## config.mk

```make
export PLATFORM = ihp-sg13g2
export DESIGN_NAME = imem_arb
export DESIGN_NICKNAME = d
export VERILOG_FILES = /design/src/rtl/imem_arb.sv
export SDC_FILE = /design/constraint.sdc
export NUM_CORES = 1
export LEC_CHECK = 0
export ABC_AREA = 1
export BUFFER_PORTS_ARGS = -buffer_cell sg13g2_buf_2
export CAP_MARGIN = 20
export CORE_MARGIN = 20
export CORE_UTILIZATION = 32
export DETAILED_ROUTE_END_ITERATION = 8
export PLACE_DENSITY = 0.88
export SETUP_SLACK_MARGIN = 0.4
export SYNTH_ARGS = -nofsm -noshare
export SYNTH_HDL_FRONTEND = slang
export SYNTH_SLANG_ARGS = --single-unit
export TNS_END_PERCENT = 10
```

## constraint.sdc

```tcl
create_clock -name clk -period 2.2 [get_ports clk]
set_input_delay 0 -clock clk [delete_from_list [all_inputs] [get_ports clk]]
set_output_delay 0 -clock clk [all_outputs]
set_load 0.1 [all_outputs]
```

## src/rtl/imem_arb.sv

```systemverilog
// Instruction-memory arbiter: shares a single-port synchronous memory between
// the fetch path and a loader/debug port, tracks read responses and drops flushed fetches.
module imem_arb #(
    parameter int AW       = 32,
    parameter int DW       = 32,
    parameter int MAX_WAIT = 4
) (
    input  logic          clk,
    input  logic          rstn,
    input  logic          f_req,
    input  logic [AW-1:0] f_addr,
    output logic          f_gnt,
    output logic          f_rvalid,
    output logic [DW-1:0] f_rdata,
    input  logic          flush,
    output logic          stall_o,
    input  logic          l_req,
    input  logic          l_we,
    input  logic          l_lock,
    input  logic [AW-1:0] l_addr,
    input  logic [DW-1:0] l_wdata,
    output logic          l_gnt,
    output logic          l_rvalid,
    output logic [DW-1:0] l_rdata,
    output logic          m_en,
    output logic          m_we,
    output logic [AW-1:0] m_addr,
    output logic [DW-1:0] m_wdata,
    input  logic [DW-1:0] m_rdata
);

    typedef enum logic {ARB, LOCK} state_t;

    localparam logic [3:0] MAX_W = 4'(MAX_WAIT);

    state_t     state, state_nxt;
    logic [3:0] wait_cnt, wait_nxt;
    logic       resp_f, resp_l, kill;

    // NOTE: every signal gets a default at the top of the block so no path leaves
    // it unassigned; otherwise synthesis infers a latch.
    always_comb begin
        f_gnt     = 1'b0;
        l_gnt     = 1'b0;
        state_nxt = state;
        unique case (state)
            ARB: begin
                if (l_req && wait_cnt == MAX_W) l_gnt = 1'b1;
                else if (f_req && !flush)       f_gnt = 1'b1;
                else if (l_req)                 l_gnt = 1'b1;
                if (l_gnt && l_lock) state_nxt = LOCK;
            end
            LOCK: begin
                // The release cycle is still owned by the loader.
                l_gnt = l_req;
                if (!l_lock) state_nxt = ARB;
            end
            default: state_nxt = ARB;
        endcase
    end

    always_comb begin
        wait_nxt = wait_cnt;
        if (!l_req || l_gnt)    wait_nxt = '0;
        else if (wait_cnt != MAX_W) wait_nxt = wait_cnt + 4'd1;
    end

    assign m_en    = f_gnt | l_gnt;
    assign m_we    = l_gnt & l_we;
    assign m_addr  = l_gnt ? l_addr : (f_gnt ? f_addr : '0);
    assign m_wdata = l_gnt ? l_wdata : '0;
    assign stall_o = f_req & ~f_gnt;

    // NOTE: sequential state uses non-blocking assignments so all registers
    // update together from pre-edge values.
    always_ff @(posedge clk or negedge rstn) begin
        if (!rstn) begin
            state    <= ARB;
            wait_cnt <= '0;
            resp_f   <= 1'b0;
            resp_l   <= 1'b0;
            kill     <= 1'b0;
        end else begin
            state    <= state_nxt;
            wait_cnt <= wait_nxt;
            resp_f   <= f_gnt;
            resp_l   <= l_gnt & ~l_we;
            kill     <= f_gnt & flush;
        end
    end

    assign f_rvalid = resp_f & ~flush & ~kill;
    assign l_rvalid = resp_l;
    assign f_rdata  = m_rdata;
    assign l_rdata  = m_rdata;

endmodule

```

# Yosys cells after proc, flatten, opt, wreduce, memory -nomap -nowiden
# Index checks and enable logic that the tools add are counted.
# word_totals
inputBits	135
out_inout_bits	135
reg_bits	8
word_cells	43
# op_classes
eq_ne	2
n_reduce_logical	7
muxes	16
bitwise_logic	12
n_addsub	1
# op_table
op	n
32-bit two-way mux	3
1-bit two-way mux	9
4-bit two-way mux	2
1-bit AND	6
1-bit NOT	5
4-bit by 1-bit adder with 4-bit output, second input constant	1
4-bit by 3-bit == test with 1-bit output, second input constant	1
4-bit by 3-bit != test with 1-bit output, second input constant	1
1-bit case mux with 2 select lines	2
1-bit logical AND	3
1-bit zero test	2
2-bit nonzero test	1
1-bit logical OR	1
1-bit OR	1

# Logic depth before layout (Yosys ltp)
# Gate-level depths: netlist (run 1).
# depth
word_depth	8
depth_mapped	10
depth_no_buf	7

# Worst setup path after synthesis (run 1)
# No wires, ideal clock.
# synth_timing
path_kind	register -> output
startpoint	register wait_cnt[0]
endpoint	output port stall_o
path_stages_with_launch	8
n_path_buf	2
arrival_time_ns	1.432
slack_ns	0.768
path_cell_list	dfrbpq_1 nor2_1 nand3_1 nand2_1 buf_8 inv_2 buf_2 nor2_1
# synth_between
elab_chain_len	6
# synth_lines
element	line	text
start: declaration	37	logic [3:0] wait_cnt, wait_nxt;
start signal: assignment	85	wait_cnt <= wait_nxt;
4-bit by 3-bit == test with 1-bit output	48	if (l_req && wait_cnt == MAX_W) l_gnt = 1'b1;
1-bit logical AND	48	
1-bit two-way mux	48	
1-bit two-way mux	46	unique case (state)
named net f_gnt	12	output logic f_gnt,
1-bit NOT	72	assign stall_o = f_req & ~f_gnt;
1-bit AND	72	
end: declaration	16	output logic stall_o,
# The timed path passes the listed nets, and every way through them passes these cells.

# Worst setup path in the final report (run 1)
# layout_timing
startpoint	register wait_cnt[0]
endpoint	output port m_wdata[13]
# layout_between
elab_chain_len	6
# layout_lines
element	line	text
4-bit by 3-bit == test with 1-bit output	48	
1-bit logical AND	48	
1-bit two-way mux	48	
1-bit two-way mux	46	
1-bit case mux with 2 select lines	46	
32-bit two-way mux	71	assign m_wdata = l_gnt ? l_wdata : '0;
end: declaration	28	output logic [DW-1:0] m_wdata,
# No other way between the ends. The select of a mux whose other input is x is not followed.

==> reports/metrics.csv, run 1 <==
stage,metric,value,unit
logic_synthesis,synth.yosys.seq_area_share,14.4,%
critical_path,regToRegSetupSlack,1.32,ns
critical_path,required,2.20,ns
flow_run,drv_cap,0,
detailed_routing,wire_per_inst,27.2,microns
floorplanning,core,7150,sq um
floorplanning,ios,270,
hold_path,hp-class,input pin to output pin,
clocking,clockRootBuffer,buf_4,
place,hpwl,8880,microns
timing,rsz0062_at_grt,no,
critical_path,startpoint_type,flop,
timing,final-hold-violation-count,0,
power_and_ir_drop,powerDensity,224,nW/um^2
detailed_routing,drtAntennaViolNets,0,
place,dpl.cell_count,354,
critical_path,crit_type,flop to output pin,
timing,fmax,0.646,GHz
power_and_ir_drop,ir_drop,0.00230,V
floorplanning,n_tap_cell,0,
clocking,clock_sinks,7,
grt,grt_first_pass_wirelength,13700,microns
floorplanning,start_util,33.3,%
clocking,ctsLongestPathBuffers,2,
logic_synthesis,postSynthAreaPerCell,9.89,sq um
grt,grt-ovfl-total,0,
hold_path,hp-start,m_rdata[18],
logic_synthesis,syn_inst,241,
critical_path,path_max_fanout,8,
floorplanning,die_h,126,microns
hold_path,whs_endpoint,f_rdata[18],
timing,fin_crit,1.55,ns
cells_and_area,final_cells,360,
cells_and_area,layout.nets,496,
hold_path,whs_path_depth,0,
floorplanning,fp.dieW,126,microns
timing,drv_fanout,0,
grt,grt_max_degree,9,
timing,finalSetupViolCount,0,
critical_path,r2r_end,wait_cnt[1]$_DFF_PN0_,
run_status,status,"complete, no violations",
floorplanning,num_rows,22,
place,place_congestion,0.599,
logic_synthesis,synth-seq-cells,7,
floorplanning,dieArea,15900,sq um
grt,antenna_found_initial,0,
clocking,cts_tree,built,
timing,maxSlewViolCount,0,
power_and_ir_drop,p_leak,251,nW
cells_and_area,diodes,0,
timing,finalCritPeriodShare,70.4,%
clocking,path_clk_slew,0.03,ns
logic_synthesis,synth_nets,376,
clocking,cts_max_level,1,
logic_synthesis,syn_area,2380,sq um
timing,slew-limit-headroom,91.0,%
clocking,cts_buffers,3,
detailed_routing,vias,1753,
timing,worst_pin_slew,0.226,ns
clocking,post_cts_resized,0,
timing,final.setup.tns,0,ns
critical_path,worst_setup_path_end_kind,output pin,
logic_synthesis,ys_types,16,
timing,final.setup_skew,0.00233,ns
place,port_buffers,173,
critical_path,rr_worst_depth,5,
detailed_routing,drt_iter0_drc,76,
detailed_routing,via_per_inst,4.87,
detailed_routing,drc_errors,0,
cells_and_area,drive_above_1_share,58.1,%
detailed_routing,drt_first_pass_iters,4,
critical_path,arrival,1.55,ns
detailed_routing,wl,9770,microns
critical_path,r2r-start,state$_DFF_PN0_,
logic_synthesis,ys_warn_count,1,
clocking,cts_setup_buffers,0,
cells_and_area,fillers,464,
grt,grt_pass1_vias,1785,
clocking,clk_latency,0.16,ns
cells_and_area,syn2layout_area_growth,47.1,%
grt,grt_usage,7.94,%
-- metrics by stage --
step           instance area, sq um  utilization (%)  total power, mW  worst slack [ns]  hold WS (ns)
2_1_floorplan                  2380                -            0.795             0.768        0.0536
3_3_place_gp                   3420             47.9            0.697             0.893      0.000537
3_5_place_dp                   3420             47.9            0.702             0.848      0.000537
4_1_cts                        3510             49.1            0.787             0.664      0.000537
5_1_grt                        3510             49.1            0.810             0.535      0.000940
6_report                       3510             49.1            0.784             0.652      0.000109
-- synthesized netlist by cell type, drive strengths merged --
| cell type | instances | area [sq um] |
|---|---|---|
| o21ai | 1 | 9.07 |
| nor2 | 9 | 72.6 |
| nor2b | 35 | 419 |
| dfrbpq | 7 | 343 |
| inv | 5 | 30.8 |
| nor3 | 1 | 9.07 |
| nand2 | 70 | 512 |
| xor2 | 2 | 29.0 |
| nand3 | 33 | 299 |
| buf | 78 | 659 |
-- cell families after synthesis --
| logic type | share of synthesized area, % |
|---|---|
| and+or+nand+nor | 55.1 |
| DFF | 14.4 |
| buffers and inverters | 28.9 |
| xor gates and xnor gates | 1.22 |
| AOI/OAI and AO/OA | 0.381 |
-- cells in the final DEF, fill, tap and decap left out, types with 2 or more instances in the layout --
| cell | n |
|---|---|
| buf_1 | 18 |
| nor2b_1 | 7 |
| buf_4 | 3 |
| nor2_2 | 2 |
| nor2b_2 | 28 |
| nand2_1 | 69 |
| inv_1 | 4 |
| dfrbpq_1 | 7 |
| nand3_1 | 33 |
| inv_2 | 2 |
| nor2_1 | 7 |
| buf_2 | 173 |
| xor2_1 | 2 |
| dlygate4sd3_1 | 2 |
-- registers in the layout (all words and copies together) (netlist names) --
| name | cells |
|---|---|
| wait_cnt | 4 |
| l_rvalid | 1 |
| resp_f | 1 |
| state | 1 |
-- where the power goes --
part           internal, mW  switching, mW  total (mW)
Clock                0.0511         0.0315      0.0829
Sequential            0.177        0.00106       0.178
Combinational         0.136          0.388       0.524
-- final cells by class --
| cell class | instances | area [sq um] | share of cell area, % |
|---|---|---|---|
| Inverter | 5 | 30.8 | 0.880 |
| Timing Repair Buffer | 193 | 1730 | 49.4 |
| Clock buffer | 3 | 43.5 | 1.24 |
| Clock inverter | 1 | 5.44 | 0.155 |
| Sequential cell | 7 | 343 | 9.78 |
| Multi-Input combinational cell | 151 | 1350 | 38.5 |
-- worst max path at each step --
stage               cells after the start  slack (ns)          end             startpoint
CTS                                     8        0.66  m_wdata[13]  wait_cnt[0]$_DFF_PN0_
detailed placement                      8        0.85  m_wdata[13]  wait_cnt[0]$_DFF_PN0_
global route                            8        0.53  m_wdata[13]  wait_cnt[0]$_DFF_PN0_
finish                                  8        0.65  m_wdata[13]  wait_cnt[0]$_DFF_PN0_
global placement                        8        0.89   m_wdata[8]  wait_cnt[0]$_DFF_PN0_
floorplan                               7        0.77      stall_o  wait_cnt[0]$_DFF_PN0_
-- per-layer routing --
metal	global-route usage [%]	routed length, microns
Metal2	21.6	5870
Metal3	11.5	3830
Metal4	0	71
Metal5	0	0
-- critical path, stage by stage, from the launching register on --
cell      delay (ns)
dfrbpq_1        0.19
nor2_1          0.09
nand3_1         0.09
nand2_1         0.13
nand2_2         0.15
buf_1           0.20
buf_1           0.22
nor2b_2         0.08
buf_2           0.23
-- repair_timing --
action,in CTS,in global routing
endpoints found under the hold margin,2,0
hold buffers,2,0
endpoints found under the setup margin,0,0
Note: power is estimated with default switching activity, not from simulation.
==> inputs of run 2 (changes only) <==
- CORE_UTILIZATION: 32 -> 27
- PLACE_DENSITY: 0.88 -> 0.79
- clock period: 2.2 -> 1.3 ns (I/O delays scaled with it)
==> run 2 against run 1 <==
  * Register-to-register slack got worse by 1.2 ns
  * Highest routed layer is now Metal5
  * Critical path type unchanged
  * Power grew to 2.5 times the previous value
  * Worst setup slack got worse by 0.64 ns
==> reports/metrics.csv, run 2 (synthesis results as in run 1) <==
stage,metric,value,unit
clocking,clk_latency,0.16,ns
cells_and_area,largest_register_ffs,4,
cells_and_area,fillers,289,
clocking,cts_buffers,3,
grt,grt_first_pass_wirelength,18100,microns
clocking,clock_sinks,7,
grt,grt_pass1_vias,2053,
place,place_area,6050,sq um
power_and_ir_drop,p_leak,258,nW
run_status,status,"complete, no violations",
grt,grt_usage,9.67,%
flow_run,drv_cap,0,
detailed_routing,drtAntennaViolNets,0,
critical_path,path_max_fanout,8,
critical_path,regToRegSetupSlack,0.15,ns
critical_path,r2r-start,state$_DFF_PN0_,
power_and_ir_drop,power.total,1.98,mW
hold_path,hp-class,input pin to output pin,
cells_and_area,diodes,0,
cells_and_area,final_core_util,76.9,%
clocking,cts_tree,built,
timing,worst_pin_slew,0.222,ns
critical_path,path_buf_inv,3,
timing,finalCritPeriodShare,99.0,%
place,dpl.cell_count,358,
detailed_routing,drt_iter0_drc,199,
grt,grt_max_degree,9,
power_and_ir_drop,ir_drop,0.00296,V
detailed_routing,via_per_inst,5.68,
timing,final.setup_skew,0.00154,ns
hold_path,hp-start,m_rdata[26],
detailed_routing,drt_first_pass_iters,4,
timing,finalSetupViolCount,0,
grt,grt-ovfl-total,0,
cells_and_area,layout_commonest_cell,buf_2,
place,hpwl,10800,microns
critical_path,crit_chain,"nor2_2, nand3_1, nand2_2, nand2_2, buf_8, buf_4, nor2b_2, buf_16",
critical_path,worst_setup_path_end_kind,output pin,
cells_and_area,layout.nets,511,
place,place_congestion,0.634,
timing,holdWs,0.000103,ns
clocking,clockRootBuffer,buf_4,
detailed_routing,metal3_length,4820,microns
timing,final.setup.tns,0,ns
critical_path,crit_slowest_cell,dfrbpq_2,
clocking,path_clk_slew,0.04,ns
cells_and_area,fin_area,6530,sq um
cells_and_area,syn2layout_area_growth,174,%
detailed_routing,wl_metal4,598,microns
floorplanning,num_rows,24,
power_and_ir_drop,powerDensity,303,nW/um^2
place,dp_slack,0.138,ns
timing,rsz0062_at_grt,yes,
clocking,ctsLongestPathBuffers,2,
critical_path,startpoint_type,flop,
critical_path,crit_type,flop to output pin,
floorplanning,fp.dieW,134,microns
critical_path,rr_worst_depth,6,
critical_path,crit_top_cell,nand2_2,
cells_and_area,layout_common_cells,"buf_2, buf_16, nand2_1",
hold_path,whs_endpoint,l_rdata[26],
floorplanning,dieArea,17900,sq um
floorplanning,core,8490,sq um
timing,maxSlewViolCount,0,
clocking,cts_max_level,1,
floorplanning,die_h,134,microns
detailed_routing,wire_per_inst,39.1,microns
hold_path,whs_path_depth,0,
detailed_routing,wl_metal2,9230,microns
detailed_routing,drc_errors,0,
timing,drv_fanout,0,
timing,fin_ws,0.0134,ns
place,port_buffers,173,
cells_and_area,drive_above_1_share,72.0,%
timing,slew-limit-headroom,91.1,%
floorplanning,n_tap_cell,0,
timing,final-hold-violation-count,0,
critical_path,slowest_delay,0.19,ns
grt,antenna_found_initial,0,
critical_path,cp_top_family,simple AND/OR/NAND/NOR gates,
floorplanning,ios,270,
detailed_routing,vias,2130,
cells_and_area,final_cells,375,
timing,fmax,0.777,GHz
critical_path,required,1.30,ns
floorplanning,start_util,28.1,%
critical_path,r2r_end,wait_cnt[1]$_DFF_PN0_,
timing,fin_crit,1.29,ns
detailed_routing,wl,14700,microns
cells_and_area,largest-register,wait_cnt,
critical_path,arrival,1.29,ns
## run 2: cell count changes in the layout (fill, tap and decap cells not counted), sizes merged
cell	change
dlygate4sd3	-1
buf	+16
## run 2: area by class of cell
cell class | instances | area [sq um] | area share, %
clock buffers | 3 | 43.5 | 0.667
clock inverters | 1 | 5.44 | 0.0834
inverters | 5 | 34.5 | 0.528
multi-input cells | 151 | 1500 | 23.0
flip-flops and latches | 7 | 348 | 5.34
repair buffers | 208 | 4600 | 70.4
## run 2: worst max-delay path by stage
stage	end	start	slack (ns)	depth (start not counted)
floorplan	m_wdata[0]	wait_cnt[1]$_DFF_PN0_	0.25	7
global placement	m_addr[1]	state$_DFF_PN0_	0.25	7
detailed placement	m_addr[1]	state$_DFF_PN0_	0.14	7
CTS	m_addr[0]	state$_DFF_PN0_	0.17	7
global route	m_wdata[25]	wait_cnt[0]$_DFF_PN0_	-0.05	8
finish	m_wdata[25]	wait_cnt[0]$_DFF_PN0_	0.01	8
## run 2: where the power goes
group | switching [mW] | internal, mW
Sequential | 0.00302 | 0.300
Combinational | 0.797 | 0.736
Clock | 0.0581 | 0.0867
## run 2: timing repair
item | in CTS | in global routing
hold buffers | 1 | 0
endpoints found under the setup margin | 75 | 74
setup buffers | 7 | 5
endpoints found under the hold margin | 1 | 0
pin swaps | 0 | 8
gates resized for setup | 30 | 21
## run 2: layer usage
metal	GRT usage (%)	up-vias	part of all wire, %
Metal5	0	-	0.082
Metal1	-	953	-
Metal3	11.4	101	33
Metal2	29.5	1066	63
Metal4	0.241	10	4.1
## run 2: worst reg2reg max path, stage by stage, from the launching register on
cell      delay (ns)
dfrbpq_1        0.20
nor3_2          0.14
nand2_2         0.17
inv_4           0.10
buf_1           0.13
nand2_1         0.15
nor2b_1         0.12
==> inputs of run 3 (changes only) <==
- PLACE_DENSITY: 0.79 -> 0.87
==> run 3 against run 2 <==
  * The flow now finishes with violations (setup timing)
  * Power grew 1.8%
  * Core utilization grew 1.3 points
  * Flip-flop and latch count is the same
  * Highest routed layer unchanged
  * Register-to-register slack lost 0.18 ns
  * Critical path depth grew 5
  * Clock power grew 6%
  * Fmax shrank 3.6%
  * Critical endpoint is now wait_cnt[1]$_DFF_PN0_
  * Clock skew is essentially flat
  * Worst setup slack lost 0.048 ns
  * Critical path type is now flop to flop
  * Combinational power is essentially flat
  * First-iteration DRC count grew 39%
  * Die area is the same
==> reports/metrics.csv, run 3 (synthesis results as in run 1) <==
stage,metric,value,unit
run_status,status,"finished, violations left",
run_status,violations,setup timing,
critical_path,crit_type,flop to flop,
hold_path,whs_path_depth,0,
hold_path,hp-class,input pin to output pin,
clocking,clockRootBuffer,buf_4,
floorplanning,start_util,28.1,%
cells_and_area,layout.nets,520,
cells_and_area,syn2layout_area_growth,179,%
power_and_ir_drop,ir_drop,0.00223,V
detailed_routing,vias,2330,
timing,fin_crit,1.33,ns
timing,fin_ws,-0.0343,ns
timing,maxSlewViolCount,0,
detailed_routing,metal3_length,5470,microns
timing,drv_fanout,0,
timing,rsz0062_at_grt,yes,
timing,worst_pin_slew,0.225,ns
timing,final.setup_skew,0.00131,ns
cells_and_area,drive_above_1_share,70.8,%
timing,slew-limit-headroom,91.0,%
floorplanning,die_h,134,microns
critical_path,arrival,1.36,ns
timing,finalSetupViolCount,1,
critical_path,worst_setup_path_end_kind,flop,
critical_path,rr_worst_depth,13,
critical_path,required,1.33,ns
place,port_buffers,173,
clocking,clk_latency,0.17,ns
critical_path,path_max_fanout,2,
critical_path,startpoint_type,flop,
clocking,clock_sinks,7,
place,dp_slack,0.104,ns
power_and_ir_drop,p_leak,261,nW
place,dpl.cell_count,357,
grt,grt-ovfl-total,0,
floorplanning,core,8490,sq um
cells_and_area,layout_commonest_cell,buf_2,
detailed_routing,wl_metal2,9220,microns
flow_run,drv_cap,0,
detailed_routing,wl_metal4,2000,microns
cells_and_area,final_cells,384,
timing,finalCritPeriodShare,103,%
grt,grt_usage,11.6,%
grt,grt_pass1_vias,2319,
clocking,cts_max_level,1,
timing,fmax,0.749,GHz
floorplanning,n_tap_cell,0,
detailed_routing,via_per_inst,6.07,
floorplanning,fp.dieW,134,microns
cells_and_area,final_core_util,78.2,%
place,hpwl,11800,microns
grt,grt_first_pass_wirelength,21200,microns
floorplanning,dieArea,17900,sq um
cells_and_area,layout_common_cells,"buf_2, buf_16, nand2_1, nand3_1, nor2b_2",
place,place_congestion,0.627,
floorplanning,ios,270,
clocking,cts_buffers,3,
detailed_routing,wl,16700,microns
detailed_routing,drt_first_pass_iters,4,
clocking,cts_tree,built,
floorplanning,num_rows,24,
clocking,path_clk_slew,0.04,ns
grt,antenna_found_initial,0,
grt,grt_max_degree,9,
detailed_routing,wire_per_inst,43.5,microns
detailed_routing,drc_errors,0,
cells_and_area,largest-register,wait_cnt,
clocking,ctsLongestPathBuffers,2,
power_and_ir_drop,powerDensity,304,nW/um^2
timing,final-hold-violation-count,0,
detailed_routing,drt_iter0_drc,277,
cells_and_area,diodes,0,
cells_and_area,largest_register_ffs,4,
detailed_routing,drtAntennaViolNets,0,
run 3: changes by cell type in the layout (fill, tap and decap cells not counted):
cell | previous run | this run
dfrbpq_1 | 4 | 3
buf_1 | 16 | 23
buf_8 | 10 | 6
buf_2 | 108 | 112
nand2_2 | 33 | 32
nand2_1 | 37 | 38
buf_4 | 5 | 4
dfrbpq_2 | 3 | 4
buf_16 | 71 | 74
run 3: stage by stage:
step | hold WS [ns] | power [mW] | TNS [ns] | instance area, sq um
floorplan | 0.0536 | 1.37 | 0 | 2550
global placement | 0.000537 | 1.71 | 0 | 6040
detailed placement | 0.000537 | 1.75 | 0 | 6040
CTS | 0.000537 | 1.94 | 0 | 6420
global route | 0.000991 | 2.05 | -0.344 | 6640
finish | 0.000103 | 2.02 | -0.0343 | 6640
run 3: worst paths after layout:
check	slack (ns)	end	start
setup reg to reg	-0.03	wait_cnt[1]$_DFF_PN0_	wait_cnt[0]$_DFF_PN0_
hold reg to reg	0.39	wait_cnt[3]$_DFF_PN0_	wait_cnt[3]$_DFF_PN0_
max in group asynchronous	1.18	state$_DFF_PN0_	rstn
setup / recovery	-0.03	wait_cnt[1]$_DFF_PN0_	wait_cnt[0]$_DFF_PN0_
min in group asynchronous	0.10	wait_cnt[0]$_DFF_PN0_	rstn
hold / removal	0.0001	f_rdata[31]	m_rdata[31]
run 3: repair_timing:
item / in CTS / in global routing
hold buffers: 1 / 0
cloned: 0 / 0
resized for setup: 34 / 16
endpoints found under the setup margin: 76 / 75
endpoints found under the hold margin: 1 / 0
setup buffers: 15 / 7
pin swaps: 6 / 8
run 3: layer usage:
layer / share of wire [%] / vias up / global-route usage (%)
Metal2: 55 / 1178 / 32.6
Metal3: 33 / 180 / 13.8
Metal1: - / 970 / -
Metal4: 12 / 2 / 3.08
Metal5: 0.14 / - / 0
run 3: power by group:
group / total, mW / internal (mW) / switching (mW)
sequential: 0.302 / 0.299 / 0.00243
combinational: 1.56 / 0.745 / 0.815
clock: 0.154 / 0.0869 / 0.0668
run 3: area by class of cell:
type	instances	area, sq um
Clock buffer	3	43.5
Clock inverter	1	5.44
Fill cell	240	1850
Inverter	5	34.5
Multi-Input combinational cell	151	1500
Sequential cell	7	350
Timing Repair Buffer	217	4710
run 3: worst max-delay path, stage by stage (launching register included):
cell and delay [ns]:
dfrbpq_2 0.20, nor2_2 0.04, buf_1 0.08, buf_1 0.08, buf_1 0.06, buf_1 0.06
buf_1 0.06, buf_1 0.07, buf_1 0.07, buf_1 0.06, buf_1 0.07, buf_1 0.08
nor2_1 0.10, nor2b_1 0.15
